Note: the PDK is modified. The flow below ran on IHP SG13G2 with a modified .lib file, in which the cells' delays, pin capacitances and power were randomly rescaled. The results are therefore not those of the original IHP SG13G2. The other PDK files (.lef, .gds, wire RC) are unchanged.

===== src/rtl/ov7670_cfg_pkg.sv =====
// Shared constants, state encoding and sizing helper for the OV7670 config ROM path.
// Used by the sequencer, the ROM and their benches.
package ov7670_cfg_pkg;

  localparam logic [15:0] CFG_END   = 16'hFFFF;
  localparam logic [15:0] CFG_DELAY = 16'hFFF0;

  localparam int DEF_DELAY_CYCLES   = 250_000;
  localparam int DEF_GAP_CYCLES     = 64;
  localparam int DEF_TIMEOUT_CYCLES = 100_000;
  localparam int DEF_ADDR_W         = 8;

  typedef enum logic [2:0] {
    ST_IDLE   = 3'd0,
    ST_FETCH  = 3'd1,
    ST_DECODE = 3'd2,
    ST_ISSUE  = 3'd3,
    ST_WAIT   = 3'd4,
    ST_GAP    = 3'd5,
    ST_DELAY  = 3'd6,
    ST_DONE   = 3'd7
  } cfg_state_e;

  // One counter serves all three waits, so it is sized for the longest of them.
  function automatic int timer_width(input int d, input int g, input int t);
    int m;
    m = d;
    if (g > m) m = g;
    else       m = m;
    if (t > m) m = t;
    else       m = m;
    if (m < 2) m = 2;
    else       m = m;
    return $clog2(m);
  endfunction

endpackage


===== src/rtl/cfg_wait_timer.sv =====
// Cycle counter shared by the DELAY, GAP and WAIT-timeout phases of the config sequencer.
// Counts up from a clear and parks on the terminal count instead of wrapping.
module cfg_wait_timer #(
  parameter int W = 8
) (
  input  logic         clk,
  input  logic         rst_n,
  input  logic         clear,
  input  logic         enable,
  input  logic [W-1:0] term,
  output logic         expired
);

  logic [W-1:0] count_r;

  // Counter register: clear wins, otherwise count until the terminal value is reached.
  always_ff @(posedge clk) begin
    if (!rst_n) begin
      count_r <= '0;
    end else if (clear) begin
      count_r <= '0;
    end else if (enable && (count_r != term)) begin
      count_r <= count_r + W'(1);
    end else begin
      count_r <= count_r;
    end
  end

  assign expired = (count_r == term);

endmodule


===== src/rtl/ov7670_config_sequencer.sv =====
// Walks the OV7670 config ROM and turns each {reg,data} entry into one SCCB write,
// honouring timed-delay and end-of-table markers; reports busy/done/err upward.
module ov7670_config_sequencer
  import ov7670_cfg_pkg::*;
#(
  parameter int DELAY_CYCLES   = DEF_DELAY_CYCLES,
  parameter int GAP_CYCLES     = DEF_GAP_CYCLES,
  parameter int TIMEOUT_CYCLES = DEF_TIMEOUT_CYCLES,
  parameter int ADDR_W         = DEF_ADDR_W
) (
  input  logic              clk,
  input  logic              rst_n,
  input  logic              start,
  output logic [ADDR_W-1:0] rom_addr,
  input  logic [15:0]       rom_dout,
  output logic              sccb_valid,
  input  logic              sccb_ready,
  output logic [7:0]        sccb_reg,
  output logic [7:0]        sccb_data,
  input  logic              sccb_done,
  output logic              busy,
  output logic              done,
  output logic              err
);

  localparam int TMR_W = timer_width(DELAY_CYCLES, GAP_CYCLES, TIMEOUT_CYCLES);
  localparam logic [TMR_W-1:0]  DELAY_TC   = TMR_W'(DELAY_CYCLES - 1);
  localparam logic [TMR_W-1:0]  GAP_TC     = TMR_W'(GAP_CYCLES - 1);
  localparam logic [TMR_W-1:0]  TIMEOUT_TC = TMR_W'(TIMEOUT_CYCLES - 1);
  localparam logic [ADDR_W-1:0] ADDR_LAST  = {ADDR_W{1'b1}};

  cfg_state_e        state_r, next_s;
  logic [ADDR_W-1:0] rom_addr_r;
  logic              sccb_valid_r, busy_r, done_r, err_r;
  logic [7:0]        sccb_reg_r, sccb_data_r;

  logic             start_acc_s, load_s, accept_s, incr_s, finish_s, fail_s;
  logic             tmr_clear_s, tmr_en_s, tmr_expired_s;
  logic [TMR_W-1:0] tmr_term_s;

  cfg_wait_timer #(.W(TMR_W)) u_timer (
    .clk     (clk),
    .rst_n   (rst_n),
    .clear   (tmr_clear_s),
    .enable  (tmr_en_s),
    .term    (tmr_term_s),
    .expired (tmr_expired_s)
  );

  // Next-state and per-cycle action decode; finishing goes straight back to IDLE.
  always_comb begin
    next_s      = state_r;
    start_acc_s = 1'b0;
    load_s      = 1'b0;
    accept_s    = 1'b0;
    incr_s      = 1'b0;
    finish_s    = 1'b0;
    fail_s      = 1'b0;
    tmr_clear_s = 1'b0;
    tmr_en_s    = 1'b0;
    tmr_term_s  = TIMEOUT_TC;
    case (state_r)
      ST_IDLE: begin
        if (start) begin
          start_acc_s = 1'b1;
          next_s      = ST_FETCH;
        end else begin
          next_s = ST_IDLE;
        end
      end
      ST_FETCH: next_s = ST_DECODE;
      ST_DECODE: begin
        if (rom_dout == CFG_END) begin
          finish_s = 1'b1;
          next_s   = ST_IDLE;
        end else if (rom_dout == CFG_DELAY) begin
          tmr_clear_s = 1'b1;
          next_s      = ST_DELAY;
        end else begin
          load_s = 1'b1;
          next_s = ST_ISSUE;
        end
      end
      ST_ISSUE: begin
        if (sccb_ready) begin
          accept_s    = 1'b1;
          tmr_clear_s = 1'b1;
          next_s      = ST_WAIT;
        end else begin
          next_s = ST_ISSUE;
        end
      end
      ST_WAIT: begin
        tmr_en_s   = 1'b1;
        tmr_term_s = TIMEOUT_TC;
        if (sccb_done) begin
          tmr_clear_s = 1'b1;
          next_s      = ST_GAP;
        end else if (tmr_expired_s) begin
          fail_s   = 1'b1;
          finish_s = 1'b1;
          next_s   = ST_IDLE;
        end else begin
          next_s = ST_WAIT;
        end
      end
      ST_GAP, ST_DELAY: begin
        tmr_en_s   = 1'b1;
        tmr_term_s = (state_r == ST_GAP) ? GAP_TC : DELAY_TC;
        if (tmr_expired_s) begin
          // Running off the end of the table without a terminator is an error.
          if (rom_addr_r == ADDR_LAST) begin
            fail_s   = 1'b1;
            finish_s = 1'b1;
            next_s   = ST_IDLE;
          end else begin
            incr_s = 1'b1;
            next_s = ST_FETCH;
          end
        end else begin
          next_s = state_r;
        end
      end
      default: next_s = ST_IDLE;
    endcase
  end

  // State, ROM address, SCCB request and status registers.
  always_ff @(posedge clk) begin
    if (!rst_n) begin
      state_r      <= ST_IDLE;
      rom_addr_r   <= '0;
      sccb_valid_r <= 1'b0;
      sccb_reg_r   <= 8'h00;
      sccb_data_r  <= 8'h00;
      busy_r       <= 1'b0;
      done_r       <= 1'b0;
      err_r        <= 1'b0;
    end else begin
      state_r <= next_s;
      if (start_acc_s)  rom_addr_r <= '0;
      else if (incr_s)  rom_addr_r <= rom_addr_r + ADDR_W'(1);
      else              rom_addr_r <= rom_addr_r;
      if (load_s) begin
        sccb_reg_r  <= rom_dout[15:8];
        sccb_data_r <= rom_dout[7:0];
      end else begin
        sccb_reg_r  <= sccb_reg_r;
        sccb_data_r <= sccb_data_r;
      end
      if (load_s)                     sccb_valid_r <= 1'b1;
      else if (accept_s || finish_s)  sccb_valid_r <= 1'b0;
      else                            sccb_valid_r <= sccb_valid_r;
      if (start_acc_s)    busy_r <= 1'b1;
      else if (finish_s)  busy_r <= 1'b0;
      else                busy_r <= busy_r;
      if (start_acc_s)    done_r <= 1'b0;
      else if (finish_s)  done_r <= 1'b1;
      else                done_r <= done_r;
      if (start_acc_s)    err_r <= 1'b0;
      else if (fail_s)    err_r <= 1'b1;
      else                err_r <= err_r;
    end
  end

  assign rom_addr   = rom_addr_r;
  assign sccb_valid = sccb_valid_r;
  assign sccb_reg   = sccb_reg_r;
  assign sccb_data  = sccb_data_r;
  assign busy       = busy_r;
  assign done       = done_r;
  assign err        = err_r;

endmodule


===== config.mk =====
export PLATFORM = ihp-sg13g2
export DESIGN_NAME = ov7670_config_sequencer
export DESIGN_NICKNAME = d
export VERILOG_FILES = /design/src/rtl/ov7670_cfg_pkg.sv /design/src/rtl/cfg_wait_timer.sv /design/src/rtl/ov7670_config_sequencer.sv
export SDC_FILE = /design/constraint.sdc
export NUM_CORES = 1
export LEC_CHECK = 0
export BUFFER_PORTS_ARGS = -buffer_cell sg13g2_buf_2
export CAP_MARGIN = 5
export CORE_MARGIN = 20
export CORE_UTILIZATION = 56
export DETAILED_ROUTE_END_ITERATION = 10
export LIB_FILES = /design/modified/sg13g2_stdcell_typ_1p20V_25C.lib
export PLACE_DENSITY = 0.87
export SLEW_MARGIN = 20
export SYNTH_ARGS = -nofsm -noshare
export SYNTH_HDL_FRONTEND = slang
export SYNTH_SLANG_ARGS = --single-unit

===== constraint.sdc =====
create_clock -name clk -period 3.1 [get_ports clk]
set_input_delay 0.465 -clock clk [delete_from_list [all_inputs] [get_ports clk]]
set_output_delay 0.465 -clock clk [all_outputs]
set_load 0.01 [all_outputs]

===== ihp-sg13g2_excerpts/config.mk =====
# From ihp-sg13g2/config.mk (excerpt)
# The design's config.mk overrides what is set with ?=.
export DONT_USE_CELLS += \
sg13g2_lgcp_1 \
sg13g2_sighold \
sg13g2_slgcp_1 \
sg13g2_dfrbp_2
export IO_PLACER_V ?= Metal2
export IO_PLACER_H ?= Metal3
export CORE_MARGIN ?= 17.5
export PLACE_DENSITY ?= 0.65
export MIN_ROUTING_LAYER    ?= Metal2
export MAX_ROUTING_LAYER    ?= Metal5

===== ihp-sg13g2_excerpts/tech.lef =====
# From ihp-sg13g2/lef/sg13g2_tech.lef (excerpt)
LAYER Metal1
  TYPE ROUTING ;
  DIRECTION HORIZONTAL ;
  PITCH 0.42 ;
  WIDTH 0.16 ;
END Metal1
LAYER Metal2
  TYPE ROUTING ;
  DIRECTION VERTICAL ;
  PITCH 0.48 ;
  WIDTH 0.20 ;
END Metal2
LAYER Metal3
  TYPE ROUTING ;
  DIRECTION HORIZONTAL ;
  PITCH 0.42 ;
  WIDTH 0.20 ;
END Metal3
LAYER Metal4
  TYPE ROUTING ;
  DIRECTION VERTICAL ;
  PITCH 0.48 ;
  WIDTH 0.20 ;
END Metal4
LAYER Metal5
  TYPE ROUTING ;
  DIRECTION HORIZONTAL ;
  PITCH 0.42 ;
  WIDTH 0.20 ;
END Metal5
# From ihp-sg13g2/lef/sg13g2_stdcell.lef (excerpt)
SITE CoreSite
  CLASS CORE ;
  SIZE 0.48 BY 3.78 ;
END CoreSite

===== ihp-sg13g2_excerpts/setRC.tcl =====
# From ihp-sg13g2/setRC.tcl (excerpt)
# kohm/um and pF/um, for estimates until the routed wires are extracted.
set_layer_rc -layer Metal2 -resistance 2.53519E-03 -capacitance 1.69121E-04
set_layer_rc -layer Metal3 -resistance 1.54329E-03 -capacitance 1.82832E-04
set_layer_rc -layer Metal4 -resistance 6.31424E-04 -capacitance 1.66454E-04
set_layer_rc -layer Metal5 -resistance 6.84051E-04 -capacitance 8.57431E-05
set_wire_rc -signal -resistance 2.07259E-03 -capacitance 1.73072E-04
set_wire_rc -clock -resistance 2.48603E-03 -capacitance 1.44812E-04

===== ihp-sg13g2_excerpts/modified/cells.lib =====
/* Modified .lib (not the original IHP SG13G2 values) */
/* An excerpt, not the whole library; the values are the modified ones that the flow read. It holds,
   for a selection of cell families, the type with the most total area after synthesis (run 1). Some
   cells of the worst setup path after layout (run 1) are included. Some of that path's arcs have
   their delay table, with only the index points near the path's slews and loads. Where several
   tables fit an arc's edges, the slowest sets its delay; tables that set no delay on this path are
   left out. The other tables are samples, cut to their first index points. Everything else is left
   out. */
/* /design/modified/sg13g2_stdcell_typ_1p20V_25C.lib (modified) */
library (sg13g2_stdcell_typ_1p20V_25C) {
  delay_model : table_lookup;
  capacitive_load_unit (1,pf);
  leakage_power_unit : "1pW";
  time_unit : "1ns";
  voltage_unit : "1V";
  nom_voltage : 1.2;
  power_lut_template (POWER_7x7ds1) {
    variable_1 : input_transition_time;
    variable_2 : total_output_net_capacitance;
  }
  lu_table_template (TIMING_DELAY_7x7ds1) {
    variable_1 : input_net_transition;
    variable_2 : total_output_net_capacitance;
  }
  power_lut_template (passive_POWER_7x1ds1) {
    variable_1 : input_transition_time;
  }
  cell (sg13g2_a21o_2) {
    area : 14.5152;
    pin (X) {
      direction : "output";
      function : "((A1*A2)+B1)";
      timing () {
        related_pin : "A2";
        timing_sense : positive_unate;
        timing_type : combinational;
        when : "!B1";
        cell_rise (TIMING_DELAY_7x7ds1) {
          index_1 ("0.174, 0.3294, 0.6408");
          index_2 ("0.001, 0.0468");
          values ( \
            "0.259019, 0.396279", \
            "0.326025, 0.468903", \
            "0.424772, 0.578272" \
          );
        }
      }
    }
    pin (A1) {
      direction : "input";
      capacitance : 0.00304367;
      rise_capacitance : 0.00300787;
      fall_capacitance : 0.00307947;
    }
    pin (A2) {
      direction : "input";
      capacitance : 0.003037;
      rise_capacitance : 0.00306542;
      fall_capacitance : 0.00300858;
    }
    pin (B1) {
      direction : "input";
      capacitance : 0.00288596;
      rise_capacitance : 0.00293503;
      fall_capacitance : 0.00283688;
    }
  }
  cell (sg13g2_a21oi_1) {
    area : 9.072;
    cell_leakage_power : 68.6862;
    pin (Y) {
      direction : "output";
      function : "!((A1*A2)+B1)";
      internal_power () {
        related_pin : "B1";
        rise_power (POWER_7x7ds1) {
          index_1 ("0.0186, 0.0966");
          index_2 ("0.001, 0.0234, 0.039");
          values ( \
            "0.00222683, 0.00267113, 0.00263014", \
            "0.0021678, 0.00242401, 0.0024717" \
          );
        }
      }
    }
    pin (A1) {
      direction : "input";
      capacitance : 0.00316462;
      rise_capacitance : 0.00313522;
      fall_capacitance : 0.00319402;
    }
    pin (A2) {
      direction : "input";
      capacitance : 0.00320196;
      rise_capacitance : 0.00325061;
      fall_capacitance : 0.00315332;
    }
    pin (B1) {
      direction : "input";
      capacitance : 0.0030222;
      rise_capacitance : 0.00309624;
      fall_capacitance : 0.00294818;
    }
  }
  cell (sg13g2_and4_1) {
    area : 14.5152;
    cell_leakage_power : 86.5881;
    pin (X) {
      direction : "output";
      function : "(A*B*C*D)";
      timing () {
        related_pin : "A";
        timing_sense : positive_unate;
        timing_type : combinational;
        cell_rise (TIMING_DELAY_7x7ds1) {
          index_1 ("0.0186, 0.0966, 0.174");
          index_2 ("0.001, 0.0234, 0.039");
          values ( \
            "0.202534, 0.350037, 0.431148", \
            "0.256071, 0.404795, 0.485762", \
            "0.299796, 0.450153, 0.531659" \
          );
        }
      }
    }
    pin (A) {
      direction : "input";
      capacitance : 0.00289112;
      rise_capacitance : 0.00287481;
      fall_capacitance : 0.00290743;
    }
    pin (B) {
      direction : "input";
      capacitance : 0.00304486;
      rise_capacitance : 0.00308692;
      fall_capacitance : 0.0030028;
    }
    pin (C) {
      direction : "input";
      capacitance : 0.00303925;
      rise_capacitance : 0.00309266;
      fall_capacitance : 0.00298584;
    }
    pin (D) {
      direction : "input";
      capacitance : 0.00304896;
      rise_capacitance : 0.00311389;
      fall_capacitance : 0.00298402;
    }
  }
  cell (sg13g2_buf_1) {
    area : 7.2576;
    cell_leakage_power : 61.7775;
    pin (X) {
      direction : "output";
      function : "A";
      timing () {
        related_pin : "A";
        timing_sense : positive_unate;
        timing_type : combinational;
        cell_rise (TIMING_DELAY_7x7ds1) {
          index_1 ("0.174, 0.3294");
          index_2 ("0.001, 0.0234, 0.039, 0.0648");
          values ( \
            "0.140114, 0.230552, 0.289363, 0.386477", \
            "0.179426, 0.27365, 0.332351, 0.429026" \
          );
        }
      }
    }
    pin (A) {
      direction : "input";
      capacitance : 0.00316875;
      rise_capacitance : 0.00320982;
      fall_capacitance : 0.00312767;
    }
  }
  cell (sg13g2_dfrbpq_1) {
    area : 48.9888;
    cell_leakage_power : 326.73;
    pin (Q) {
      direction : "output";
      function : "IQ";
      timing () {
        related_pin : "CLK";
        timing_sense : non_unate;
        timing_type : rising_edge;
        cell_rise (TIMING_DELAY_7x7ds1) {
          index_1 ("0.0186, 0.0966, 0.174");
          index_2 ("0.0234, 0.039, 0.0648");
          values ( \
            "0.292454, 0.349631, 0.444499", \
            "0.342807, 0.400137, 0.494533", \
            "0.37653, 0.433846, 0.528227" \
          );
        }
      }
    }
    pin (CLK) {
      direction : "input";
      capacitance : 0.00393295;
      rise_capacitance : 0.00421648;
      fall_capacitance : 0.00360216;
      internal_power () {
        rise_power (passive_POWER_7x1ds1) {
          index_1 ("0.0186, 0.0966");
          values ( \
            "0.00773276, 0.00746235" \
          );
        }
      }
    }
    pin (D) {
      direction : "input";
      capacitance : 0.00201586;
      rise_capacitance : 0.00200153;
      fall_capacitance : 0.0020302;
    }
    pin (RESET_B) {
      direction : "input";
      capacitance : 0.00722306;
      rise_capacitance : 0.00723716;
      fall_capacitance : 0.0072113;
    }
    ff (IQ,IQN) {
      clear : "RESET_B'";
      clocked_on : "CLK";
      next_state : "D";
    }
  }
  cell (sg13g2_inv_1) {
    area : 5.4432;
    cell_leakage_power : 29.6115;
    pin (Y) {
      direction : "output";
      function : "!(A)";
      timing () {
        related_pin : "A";
        timing_sense : negative_unate;
        timing_type : combinational;
        cell_rise (TIMING_DELAY_7x7ds1) {
          index_1 ("0.0186, 0.0966");
          index_2 ("0.001, 0.0234, 0.039");
          values ( \
            "0.0236494, 0.0976314, 0.147358", \
            "0.0458084, 0.146486, 0.198193" \
          );
        }
      }
    }
    pin (A) {
      direction : "input";
      capacitance : 0.00384238;
      rise_capacitance : 0.00391173;
      fall_capacitance : 0.00377305;
    }
  }
  cell (sg13g2_mux2_1) {
    area : 18.144;
    cell_leakage_power : 88.682;
    pin (X) {
      direction : "output";
      function : "(!S*A0)+(S*A1)";
      timing () {
        related_pin : "A0";
        timing_sense : positive_unate;
        timing_type : combinational;
        cell_rise (TIMING_DELAY_7x7ds1) {
          index_1 ("0.0186, 0.0966");
          index_2 ("0.001, 0.0234");
          values ( \
            "0.093315, 0.176728", \
            "0.135262, 0.219067" \
          );
        }
      }
    }
    pin (A0) {
      direction : "input";
      capacitance : 0.00333666;
      rise_capacitance : 0.00338761;
      fall_capacitance : 0.0032857;
    }
    pin (A1) {
      direction : "input";
      capacitance : 0.00346153;
      rise_capacitance : 0.00351228;
      fall_capacitance : 0.00341078;
    }
    pin (S) {
      direction : "input";
      capacitance : 0.00606037;
      rise_capacitance : 0.00611591;
      fall_capacitance : 0.00600484;
    }
  }
  cell (sg13g2_nand2_1) {
    area : 7.2576;
    cell_leakage_power : 29.2484;
    pin (Y) {
      direction : "output";
      function : "!(A*B)";
      internal_power () {
        related_pin : "B";
        rise_power (POWER_7x7ds1) {
          index_1 ("0.0186, 0.0966");
          index_2 ("0.001, 0.0234");
          values ( \
            "0.00257032, 0.00276473", \
            "0.00236931, 0.00258536" \
          );
        }
      }
    }
    pin (A) {
      direction : "input";
      capacitance : 0.00305909;
      rise_capacitance : 0.0031033;
      fall_capacitance : 0.00301487;
    }
    pin (B) {
      direction : "input";
      capacitance : 0.00315681;
      rise_capacitance : 0.00328179;
      fall_capacitance : 0.00303181;
    }
  }
  cell (sg13g2_nand3b_1) {
    area : 12.7008;
    pin (Y) {
      direction : "output";
      function : "!(!A_N*B*C)";
      timing () {
        related_pin : "B";
        timing_sense : negative_unate;
        timing_type : combinational;
        cell_fall (TIMING_DELAY_7x7ds1) {
          index_1 ("0.174, 0.3294");
          index_2 ("0.001, 0.0234");
          values ( \
            "0.169568, 0.444679", \
            "0.209827, 0.537546" \
          );
        }
      }
    }
    pin (A_N) {
      direction : "input";
      capacitance : 0.00235591;
      rise_capacitance : 0.00238767;
      fall_capacitance : 0.00232415;
    }
    pin (B) {
      direction : "input";
      capacitance : 0.00315148;
      rise_capacitance : 0.00326352;
      fall_capacitance : 0.00303942;
    }
    pin (C) {
      direction : "input";
      capacitance : 0.00316923;
      rise_capacitance : 0.00329782;
      fall_capacitance : 0.00304064;
    }
  }
  cell (sg13g2_nor2_1) {
    area : 7.2576;
    cell_leakage_power : 42.291;
    pin (Y) {
      direction : "output";
      function : "!(A+B)";
      timing () {
        related_pin : "A";
        timing_sense : negative_unate;
        timing_type : combinational;
        cell_rise (TIMING_DELAY_7x7ds1) {
          index_1 ("0.0186, 0.0966");
          index_2 ("0.001, 0.0234");
          values ( \
            "0.0415284, 0.171188", \
            "0.0649545, 0.202" \
          );
        }
      }
    }
    pin (A) {
      direction : "input";
      capacitance : 0.00374004;
      rise_capacitance : 0.00370498;
      fall_capacitance : 0.00377509;
    }
    pin (B) {
      direction : "input";
      capacitance : 0.00359044;
      rise_capacitance : 0.00368111;
      fall_capacitance : 0.00349977;
    }
  }
  cell (sg13g2_o21ai_1) {
    area : 9.072;
    cell_leakage_power : 62.0536;
    pin (Y) {
      direction : "output";
      function : "!((A1+A2)*B1)";
      timing () {
        related_pin : "A1";
        timing_sense : negative_unate;
        timing_type : combinational;
        cell_rise (TIMING_DELAY_7x7ds1) {
          index_1 ("0.0186, 0.0966");
          index_2 ("0.001, 0.0234, 0.039");
          values ( \
            "0.104273, 0.348858, 0.516335", \
            "0.148743, 0.39941, 0.567328" \
          );
        }
      }
    }
    pin (A1) {
      direction : "input";
      capacitance : 0.00424815;
      rise_capacitance : 0.00436487;
      fall_capacitance : 0.00413144;
    }
    pin (A2) {
      direction : "input";
      capacitance : 0.00420916;
      rise_capacitance : 0.0044447;
      fall_capacitance : 0.00397361;
    }
    pin (B1) {
      direction : "input";
      capacitance : 0.00404413;
      rise_capacitance : 0.00415752;
      fall_capacitance : 0.00393075;
    }
  }
  cell (sg13g2_or3_1) {
    area : 12.7008;
    cell_leakage_power : 45.1115;
    pin (X) {
      direction : "output";
      function : "(A+B+C)";
      timing () {
        related_pin : "C";
        timing_sense : positive_unate;
        timing_type : combinational;
        cell_rise (TIMING_DELAY_7x7ds1) {
          index_1 ("0.174, 0.3294");
          index_2 ("0.001, 0.0234");
          values ( \
            "0.188135, 0.299309", \
            "0.240394, 0.357278" \
          );
        }
      }
    }
    pin (A) {
      direction : "input";
      capacitance : 0.00246452;
      rise_capacitance : 0.00247457;
      fall_capacitance : 0.00245448;
    }
    pin (B) {
      direction : "input";
      capacitance : 0.00240125;
      rise_capacitance : 0.00243616;
      fall_capacitance : 0.00236634;
    }
    pin (C) {
      direction : "input";
      capacitance : 0.00228293;
      rise_capacitance : 0.00237442;
      fall_capacitance : 0.00219144;
    }
  }
  cell (sg13g2_or4_1) {
    area : 14.5152;
    pin (X) {
      direction : "output";
      function : "(A+B+C+D)";
      timing () {
        related_pin : "C";
        timing_sense : positive_unate;
        timing_type : combinational;
        cell_fall (TIMING_DELAY_7x7ds1) {
          index_1 ("0.0966, 0.174, 0.3294, 0.6408");
          index_2 ("0.001, 0.0234");
          values ( \
            "0.31274, 0.455003", \
            "0.347567, 0.491222", \
            "0.402982, 0.551496", \
            "0.484464, 0.642173" \
          );
        }
      }
    }
    pin (A) {
      direction : "input";
      capacitance : 0.00245846;
      rise_capacitance : 0.00247097;
      fall_capacitance : 0.00244595;
    }
    pin (B) {
      direction : "input";
      capacitance : 0.00237229;
      rise_capacitance : 0.00240564;
      fall_capacitance : 0.00233896;
    }
    pin (C) {
      direction : "input";
      capacitance : 0.00234117;
      rise_capacitance : 0.0023896;
      fall_capacitance : 0.00229275;
    }
    pin (D) {
      direction : "input";
      capacitance : 0.00226318;
      rise_capacitance : 0.00236224;
      fall_capacitance : 0.00216411;
    }
  }
  cell (sg13g2_tiehi) {
    area : 7.2576;
    cell_leakage_power : 24.9684;
    pin (L_HI) {
      direction : "output";
      function : "1";
    }
  }
  cell (sg13g2_xor2_1) {
    area : 14.5152;
    cell_leakage_power : 94.2567;
    pin (X) {
      direction : "output";
      function : "(A^B)";
      timing () {
        related_pin : "A";
        timing_sense : non_unate;
        timing_type : combinational;
        cell_rise (TIMING_DELAY_7x7ds1) {
          index_1 ("0.0186, 0.0966, 0.174");
          index_2 ("0.001, 0.0234");
          values ( \
            "0.0669479, 0.21736", \
            "0.0995671, 0.255094", \
            "0.119529, 0.286858" \
          );
        }
      }
    }
    pin (A) {
      direction : "input";
      capacitance : 0.0064347;
      rise_capacitance : 0.00651129;
      fall_capacitance : 0.00635811;
    }
    pin (B) {
      direction : "input";
      capacitance : 0.00575188;
      rise_capacitance : 0.00584278;
      fall_capacitance : 0.00566098;
    }
  }
}

Results with the modified .lib:
### Word level (Yosys, flattened, before mapping)

Index checks and enable logic that the tools add are counted.

| storage, ports and cells | value |
|---|---|
| bits in registers | 49 |
| output and inout port bits | 28 |
| word-level logic and storage cells | 70 |

| operators by class | value |
|---|---|
| $add $sub $neg | 2 |
| equal/unequal tests | 12 |
| multiplexer cells | 37 |
| bitwise operators | 1 |
| reduce and logical (&&, ||, !) cells | 9 |

Operators with widths:

| kind | number |
|---|---|
| 18-bit two-way mux | 2 |
| 16-bit == test, second input constant | 2 |
| 1-bit two-way mux | 25 |
| 18-bit by 1-bit adder with 18-bit output, second input constant | 1 |
| 18-bit == test | 1 |
| 3-bit two-way mux | 6 |
| 18-bit inequality test | 1 |
| 3-bit case mux with 6 select lines | 1 |
| 3-bit == test, second input constant | 3 |
| 8-bit by 1-bit adder with 8-bit output, second input constant | 1 |
| 8-bit == test, second input constant | 1 |
| 3-bit by 2-bit == test with 1-bit output, second input constant | 2 |
| 1-bit case mux with 3 select lines | 2 |
| 2-bit OR reduction | 3 |
| 2-bit nonzero test | 2 |
| 3-bit by 1-bit == test with 1-bit output, second input constant | 1 |
| 3-bit zero test | 1 |
| 3-bit OR reduction | 1 |
| 2-bit inequality test, second input constant | 1 |
| 1-bit case mux with 2 select lines | 1 |
| 1-bit logical AND | 1 |
| 1-bit logical OR | 1 |
| 1-bit inverter | 1 |

### Logic depth before layout (Yosys ltp)

Gate-level depths: netlist (run 1).

| depth | value |
|---|---|
| word-level depth | 10 |
| depth in mapped cells | 9 |

### Modules after synthesis

A second synthesis (run 1) with hierarchy kept.

| unflattened totals | value |
|---|---|
| cell total of the unflattened synthesis | 319 |
| area total of the unflattened synthesis | 5,073.0 µm² |

Modules (own cells, without submodules):

| module | times used | cells each | area an instance (µm²) | sequential area each (µm²) |
|---|---|---|---|---|
| ov7670_config_sequencer | 1 | 183 | 2,872.2 | 1,518.7 |
| cfg_wait_timer | 1 | 136 | 2,200.9 | 881.8 |

### Worst setup path before layout (run 1)

No wires, ideal clock.

| timing | value |
|---|---|
| path type | register -> register |
| start point | register state_r[2] |
| end point | register rom_addr_r[2] (netlist: rom_addr[2]) |
| setup time | 0.159 ns |
| data arrival time | 2.177 ns |
| required time | 2.941 ns |
| setup slack | 0.764 ns |
| cell stages (with the launch flop) | 8 |
| path buffers | 1 |
| path through | dfrbpq_1 > nand3b_1 > or4_1 > a221oi_1 > buf_2 > and2_2 > nand4_1 > mux2_1 |

| on the way | value |
|---|---|
| word-level cells in the longest chain between the ends | 6 |

Ends and longest elaborated chain:

| item | RTL line | source |
|---|---|---|
| start: declaration | ov7670_config_sequencer.sv:32 | `cfg_state_e state_r, next_s;` |
| start signal: assignment | ov7670_config_sequencer.sv:140 | `state_r <= next_s;` |
| 3-bit == test (on tied branches) | ov7670_config_sequencer.sv:62, ov7670_config_sequencer.sv:109 |  |
| 2-bit OR reduction or 18-bit two-way mux (tied branches) | ov7670_config_sequencer.sv:62, ov7670_config_sequencer.sv:109 |  |
| 18-bit two-way mux | ov7670_config_sequencer.sv:62 | `case (state_r)` |
| 18-bit == test | cfg_wait_timer.sv:29 | `assign expired = (count_r == term);` |
| 1-bit two-way mux | ov7670_config_sequencer.sv:110 | `if (tmr_expired_s) begin` |
| 1-bit two-way mux | ov7670_config_sequencer.sv:62 |  |
| end signal: assignment | ov7670_config_sequencer.sv:142 | `else if (incr_s) rom_addr_r <= rom_addr_r + ADDR_W'(1);` |
| end signal: assignment | ov7670_config_sequencer.sv:143 | `else rom_addr_r <= rom_addr_r;` |
| end: declaration | ov7670_config_sequencer.sv:33 | `logic [ADDR_W-1:0] rom_addr_r;` |

Parallel ways exist; a longest one is shown, timed or not.
A chain may end at the register's enable or synchronous reset.

### Worst setup path in the final report (run 1)

| timing | value |
|---|---|
| start point | register state_r[0] |
| end point | register u_timer.count_r[3] |

| on the way | value |
|---|---|
| word-level cells in the longest chain between the ends | 5 |

Ends and longest elaborated chain:

| item | RTL line | source |
|---|---|---|
| 3-bit == test (on tied branches) | ov7670_config_sequencer.sv:62, ov7670_config_sequencer.sv:109 |  |
| 2-bit OR reduction or 18-bit two-way mux (tied branches) | ov7670_config_sequencer.sv:62, ov7670_config_sequencer.sv:109 |  |
| 18-bit two-way mux | ov7670_config_sequencer.sv:62 |  |
| 18-bit inequality test | cfg_wait_timer.sv:22 | `end else if (enable && (count_r != term)) begin` |
| 1-bit logical AND | cfg_wait_timer.sv:22 |  |
| end signal: assignment | cfg_wait_timer.sv:23 | `count_r <= count_r + W'(1);` |
| end signal: assignment | cfg_wait_timer.sv:25 | `count_r <= count_r;` |
| end: declaration | cfg_wait_timer.sv:14 | `logic [W-1:0] count_r;` |

Parallel ways exist; a longest one is shown, timed or not.

### Use of the excerpt's cells after synthesis (run 1)

Cells by type:

| library cell | number | area of all instances (µm²) |
|---|---|---|
| dfrbpq_1 | 49 | 2,400.5 |
| a21oi_1 | 28 | 254.0 |
| nand2_1 | 35 | 254.0 |
| nor2_1 | 24 | 174.2 |
| xor2_1 | 10 | 145.2 |
| o21ai_1 | 12 | 108.9 |
| and4_1 | 6 | 87.1 |
| or3_1 | 6 | 76.2 |
| buf_1 | 8 | 58.1 |
| nand3b_1 | 4 | 50.8 |
| or4_1 | 3 | 43.5 |
| inv_1 | 7 | 38.1 |
| mux2_1 | 2 | 36.3 |
| a21o_2 | 1 | 14.5 |
| tiehi | 1 | 7.3 |
| types not in the excerpt (16) | 93 | 961.6 |
| total | 289 | 4,710.1 |

### Slew, load and delay along the final worst setup path (run 1)

Extracted parasitics: loads include the wires, and delays are computed at the effective capacitance, not at the whole load.

| start of the path | value |
|---|---|
| path type | register -> register |
| clock arrival at the launching flip-flop | 0.3557 ns |

Arcs:

| library cell | timing arc | edges | input wire delay (ns) | slew at the input (ns) | load capacitance (pF) | cell delay (ns) | arrival at the output (ns) |
|---|---|---|---|---|---|---|---|
| dfrbpq_1 | CLK to Q | rise to rise | 0.0000 | 0.0779 | 0.0313 | 0.3597 | 0.7154 |
| nand3b_1 | B to Y | rise to fall | 0.0002 | 0.1749 | 0.0094 | 0.2727 | 0.9884 |
| or4_1 | C to X | fall to fall | 0.0001 | 0.2050 | 0.0053 | 0.3865 | 1.3750 |
| a221oi_1 | A2 to Y | fall to rise | 0.0000 | 0.0818 | 0.0132 | 0.4365 | 1.8115 |
| a21o_2 | A2 to X | rise to rise | 0.0002 | 0.3989 | 0.0397 | 0.4702 | 2.2819 |
| buf_1 | A to X | rise to rise | 0.0011 | 0.1745 | 0.0332 | 0.2674 | 2.5503 |
| or3_1 | C to X | rise to rise | 0.0003 | 0.1907 | 0.0062 | 0.2195 | 2.7701 |
| a21oi_1 | A2 to Y | rise to fall | 0.0001 | 0.0655 | 0.0043 | 0.1308 | 2.9010 |

| at the end point | value |
|---|---|
| data arrival time | 2.9010 ns |
| required time | 3.2714 ns |
| setup slack | 0.3704 ns |

Results with the modified .lib:
==> key figures, run 1 <==
Synthesis
  • Post-synthesis register bit count: 49
  • Register area share after synthesis: 51.0%
  • Synth cell types: 31
  • Ys Warns: 1
  • Most common flop cell mapped by yosys: dfrbpq_1
  • Cell count after synthesis: 289
  • Cell area after synthesis: 4710 um^2
  • Syn_area_per_cell: 16.3 um^2

Power
  • Sw Pwr: 0.274 mW
  • Switching Share: 25.6%
  • Power Internal: 0.796 mW
  • Total power: 1.07 mW
  • Maximum vdd drop: 0.00335 V
  • Combinational power share: 14.4%
  • Static Leak: 76.3 nW
  • PwrDens: 189 nW/um^2
  • Sequential power share: 59.1%
  • Clk network pwr share: 26.5%

STA
  • RSZ-0062 raised after global routing: false
  • Period utilization: 88.1%
  • Max Transition Viols Final: 0
  • Endpoints failing setup: 0
  • Post-route setup TNS: 0 ns
  • Pins over their fanout limit: 0
  • Worst Skew: 0.00546 ns
  • Fin crit period: 2.73 ns
  • WHS: 0.401 ns
  • Final hold vios: 0
  • Worst rel slew slack: 74.2%
  • Fmax achieved: 366 MHz
  • Worst Max-Slew Pin Slew: 0.647 ns

Clocking
  • CTS tree: done
  • Total CTS buffers: 9
  • Root buf cell: buf_4
  • H-tree depth: 3
  • Post_cts resized: 0
  • Clock Path Buffers: 2
  • Clk sinks: 49
  • Clock transition at path regs: 0.08 ns
  • Skew-Pair Late Insertion Delay: 0.36 ns
  • Hold buffer count at cts: 0
  • Post-CTS setup buffers: 0

Die
  • Die Y: 132 um
  • I/O pin count: 49
  • Rows: 23
  • Die Area: 17300 um^2
  • # Taps: 0
  • Initial Utilization: 59.4%
  • Die Width: 132 um
  • Core ar.: 7930 um^2

Finish
  • ANT cells: 0
  • Area grow syn2layout: 20.3%
  • Nets: 421
  • Most frequent cells in the layout: dfrbpq_1, tiehi, buf_2
  • Layout Cells excl Fill: 405
  • Largest register FFs: 18
  • Biggest register: u_timer.count_r
  • Share of layout cells above drive strength 1: 14.6%

Critical path
  • Bufs and invs on worst path: 1
  • CP delay by family, top: compound AO/OA/AOI/OAI gates
  • Max incr delay on CP: 0.47 ns
  • Slowest cell on crit path: a21o_2
  • Maximum net fanout on the critical path: 8
  • Element type at the critical path end: register
  • Worst path required time: 3.27 ns
  • Crit start category: register
  • Worst Setup Path Type: register to register
  • Cell breakdown of the critical path: nand3b_1 -> or4_1 -> a221oi_1 -> a21o_2 -> buf_1 -> or3_1 -> a21oi_1
  • Crit path DAT: 2.90 ns

Global routing
  • Vias in the first global route: 2252
  • First-pass GRT wire length: 13.3 mm
  • Top Usage Layer GRT: Metal2
  • Grt Metal4 use: 0.0540%
  • Initial antenna violation count: 0
  • Largest net degree at the start of global routing: 9
  • Grt ovf: 0
  • Total GRT Usage: 6.68%
  • Metal3 Usage GRT: 10.1%
  • Metal2 Track Usage GR: 17.5%

Place
  • Dpl hpwl: 6.65 mm
  • Number of buffers added on ports: 48
  • DP Cell Count: 389
  • Routability cong.: 0.518

Routing
  • DRT antenna net count: 0
  • DRC Markers: 0
  • DRT iter0 DRCs: 120
  • Drt total wl: 8.18 mm
  • Via count: 2238
  • Via/cell ratio: 5.53
  • First-pass iteration count of the detailed router: 4
  • Wirelength per Cell: 20.2 um

Job
  • Max-cap violations: 0

Run status
  • Outcome: complete, no violations

Worst hold path
  • HP Class: input port to register
[stage by stage]
step	utilization (%)	setup WS (ns)	cell area, um^2
floorplan	-	0.764	5060
global placement	69.4	0.541	5500
detailed placement	69.4	0.422	5500
CTS	71.5	0.386	5670
global route	71.5	0.143	5670
finish	71.5	0.370	5670
[power groups by stage]
stage               Sequential (mW)  Combinational, mW  Clock (mW)
finish                        0.632              0.154       0.283
global route                  0.633              0.171       0.313
CTS                           0.632              0.154       0.291
detailed placement            0.646              0.154           0
global placement              0.644              0.151           0
floorplan                     0.645              0.104           0
[cell usage after synthesis (6+ instances only)]
library cell  count  area, um^2
nand2_1          35         254
nor2_1           24         174
o21ai_1          12         109
inv_1             7        38.1
xor2_1           10         145
nand4_1          16         174
and4_1            6        87.1
or3_1             6        76.2
buf_1             8        58.1
xnor2_1           7         102
and2_1            9        81.6
nand2b_1         21         191
a21oi_1          28         254
dfrbpq_1         49        2400
nand3_1          14         127
[worst min-delay path, delay by kind of cell]
family | cells | cell delay [ns]
buf+inv | 1 | 0.08
simple gates | 1 | 0.06
compound gates | 1 | 0.10
[layout make-up]
cell class / count / area, um^2
sequential: 49 / 2400
fill: 414 / 2260
multi-input combinational: 219 / 2150
timing repair buffer: 65 / 559
tie: 49 / 356
clock buffer: 9 / 131
clock inverter: 7 / 38.1
inverter: 7 / 38.1
[path summary, 6_finish.rpt]
kind,from,end,slack [ns],cells after the start
setup / recovery,state_r[0]$_SDFFE_PN0P_,u_timer.count_r[3]$_SDFFE_PP0P_,0.37,7
hold / removal,rom_dout[5],sccb_data[5]$_SDFFE_PN0P_,0.40,3
setup reg to reg,state_r[0]$_SDFFE_PN0P_,u_timer.count_r[3]$_SDFFE_PP0P_,0.37,7
hold reg to reg,err$_SDFFE_PP0P_,err$_SDFFE_PP0P_,0.45,2
[logic make-up after synthesis]
| family | after synthesis | share of synthesized area [%] |
|---|---|---|
| AND/OR/NAND/NOR | 153 | 29.9 |
| flip-flops | 49 | 51.0 |
| AO/OA/AOI/OAI | 47 | 9.71 |
| buffers and inverters | 20 | 3.31 |
| XOR/XNOR | 17 | 5.24 |
| multiplexers | 2 | 0.770 |
| other | 1 | 0.154 |
[per-layer routing]
layer	routed length (um)	up-vias
Metal1	-	1221
Metal2	4530	952
Metal3	3350	65
Metal4	296	0
Metal5	0	-
Power figures use the tool's default switching activity.
==> run 2, diff against run 1 <==
- GPL_TIMING_DRIVEN: default -> 0
Results with the modified .lib:
==> run 2 against run 1 <==
Maximum frequency decreased by 6.6%. Register-to-register slack worse by 0.19 ns. Non-clock buffer count increased by 8. Critical path depth up 3. Clock-buffer cell count unchanged. Hold slack improved by 0.0068 ns. Wire length up 7.3%. Combinational power rose by 9%. Critical path type unchanged. Critical endpoint is now u_timer.count_r[5]$_SDFFE_PP0P_. Largest power group unchanged.
==> key figures, run 2 (synthesis gave the netlist of run 1 again) <==
STA
  • Final worst slack: 0.177 ns (-0.193 ns)
  • Worst rel slew slack: 83.9% (+9.7 points)
  • Max Transition Viols Final: 0 (unchanged)
  • Fin crit period: 2.92 ns (+0.193 ns)
  • Pins over their fanout limit: 0 (unchanged)
  • Endpoints failing setup: 0 (unchanged)
  • RSZ-0062 raised after global routing: false
  • WHS: 0.408 ns (+0.00680 ns)
  • Period utilization: 94.3% (+6.2 points)
  • Final hold vios: 0 (unchanged)
  • Worst Max-Slew Pin Slew: 0.404 ns (-0.244 ns)
  • Fmax achieved: 342 MHz (-6.6%)
  • Worst Skew: 0.00605 ns (+0.000591 ns)

Routing
  • Wirelength per Cell: 21.2 um (+5.2%)
  • DRT iter0 DRCs: 163 (+36%)
  • DRT antenna net count: 0 (unchanged)
  • First-pass iteration count of the detailed router: 4 (unchanged)
  • Via count: 2325 (+3.9%)
  • DRC Markers: 0 (unchanged)
  • Drt total wl: 8.77 mm (+7.3%)
  • Via/cell ratio: 5.63 (+1.9%)

Critical path
  • Worst path required time: 3.28 ns (about the same)
  • Maximum net fanout on the critical path: 8 (unchanged)
  • Worst Setup Path Type: register to register
  • R2R Path End: u_timer.count_r[5]$_SDFFE_PP0P_
  • R2r startpoint: state_r[2]$_SDFFE_PN0P_
  • FF-to-FF path depth: 10 (+3)
  • R2R Setup Slk: 0.18 ns (-0.19 ns)
  • Element type at the critical path end: register
  • Crit start category: register
  • Crit path DAT: 3.10 ns (+0.20 ns)

Global routing
  • Total GRT Usage: 7.07% (+0.39 points)
  • First-pass GRT wire length: 14.0 mm (+5.9%)
  • Vias in the first global route: 2277 (+1.1%)
  • Grt ovf: 0 (unchanged)
  • Initial antenna violation count: 0 (unchanged)
  • Largest net degree at the start of global routing: 9 (unchanged)

Place
  • Dpl hpwl: 7.17 mm (+7.9%)
  • Routability cong.: 0.517 (-0.15%)
  • Pre-CTS setup slack: -0.00649 ns (-0.429 ns)
  • Number of buffers added on ports: 48 (unchanged)

Clocking
  • Clock Path Buffers: 2 (unchanged)
  • Skew-Pair Late Insertion Delay: 0.36 ns (about the same)
  • H-tree depth: 3 (unchanged)
  • Root buf cell: buf_4
  • Clk sinks: 49 (unchanged)
  • Hold buffer count at cts: 0 (unchanged)
  • Total CTS buffers: 9 (unchanged)
  • CTS tree: done
  • Clock transition at path regs: 0.08 ns (about the same)

Finish
  • Core Util, Final: 72.6% (+1.1 points)
  • Commonest non-fill, non-tap cell in the layout: buf_2
  • Largest register FFs: 18 (unchanged)
  • Biggest register: u_timer.count_r
  • Nets: 429 (+1.9%)
  • Area grow syn2layout: 22.1%
  • Fill cell count: 369 (-11%)
  • ANT cells: 0 (unchanged)
  • Share of layout cells above drive strength 1: 16.0% (+1.4 points)
  • Most frequent cells in the layout: buf_2, dfrbpq_1, tiehi

Die
  • Die Width: 132 um (unchanged)
  • Core ar.: 7930 um^2 (unchanged)
  • Rows: 23 (unchanged)
  • Die Area: 17300 um^2 (unchanged)
  • Die Y: 132 um (unchanged)
  • Initial Utilization: 59.4% (unchanged)
  • # Taps: 0 (unchanged)
  • I/O pin count: 49 (unchanged)

Worst hold path
  • Hold Crit Start: rom_dout[14]
  • HP Class: input port to register
  • Hold path endpoint: sccb_reg[6]$_SDFFE_PN0P_
  • Hold path depth: 3 (unchanged)

Job
  • Max-cap violations: 0 (unchanged)

Power
  • Maximum vdd drop: 0.00465 V (+39%)
  • PwrDens: 188 nW/um^2 (-0.46%)
  • Static Leak: 78.0 nW (+2.3%)

Run status
  • Outcome: complete, no violations
[run 2: changes by cell type in the layout (fill, tap and decap cells not counted), sizes merged]
cell	change
buf	+8
[run 2: metal layers]
layer	routed length, um	up-vias	global-route usage [%]
Metal5	0	-	0
Metal4	416	0	0.432
Metal3	3490	74	10.3
Metal2	4870	1018	18.6
Metal1	-	1233	-
[run 2: what timing repair did]
| action | CTS | global route |
|---|---|---|
| setup buffers | 0 | 1 |
| setup endpoints to repair | 2 | 4 |
| endpoints found under the hold margin | 0 | 0 |
| pin swaps | 1 | 1 |
| gates resized for setup | 1 | 1 |
[run 2: how the worst max path moves through the flow]
stage                            start                                to  depth (start not counted)
2_1_floorplan  state_r[2]$_SDFFE_PN0P_          rom_addr[2]$_SDFFE_PP0P_                          7
3_3_place_gp              rom_dout[14]  u_timer.count_r[11]$_SDFFE_PP0P_                          9
3_5_place_dp   state_r[2]$_SDFFE_PN0P_   u_timer.count_r[6]$_SDFFE_PP0P_                         10
4_1_cts        state_r[2]$_SDFFE_PN0P_   u_timer.count_r[6]$_SDFFE_PP0P_                         10
5_1_grt        state_r[2]$_SDFFE_PN0P_   u_timer.count_r[6]$_SDFFE_PP0P_                         10
6_report       state_r[2]$_SDFFE_PN0P_   u_timer.count_r[5]$_SDFFE_PP0P_                         10
[run 2: report_power, final]
part	internal (mW)	switching, mW	total [mW]
registers	0.618	0.0121	0.630
logic	0.0749	0.0935	0.168
clock network	0.108	0.174	0.282
total	0.800	0.280	1.08
[run 2: layout make-up]
type                            count  area, um^2  area share, %
Buffer                             13         118           2.05
Clock buffer                        9         131           2.27
Clock inverter                      7        38.1          0.662
Inverter                            7        38.1          0.662
Multi-Input combinational cell    219        2150           37.3
Sequential cell                    49        2400           41.7
Tie cell                           49         356           6.18
Timing Repair Buffer               60         526           9.15
[run 2: through the flow]
stage | total power [mW] | area (um^2) | std cells | setup TNS, ns
2_1_floorplan | 0.749 | 5060 | 337 | 0
3_3_place_gp | 0.795 | 5490 | 385 | 0
3_5_place_dp | 0.810 | 5570 | 396 | -0.00706
4_1_cts | 1.09 | 5740 | 412 | 0
5_1_grt | 1.12 | 5750 | 413 | 0
6_report | 1.08 | 5750 | 413 | 0
[run 2: critical path: stages, from the launching register on]
cell and delay, ns:
dfrbpq_1 0.30, buf_2 0.21, nand3b_1 0.32, or4_1 0.40, a221oi_1 0.30, buf_2 0.25
a21o_2 0.32, buf_8 0.15, buf_2 0.18, or3_1 0.20, a21oi_1 0.12
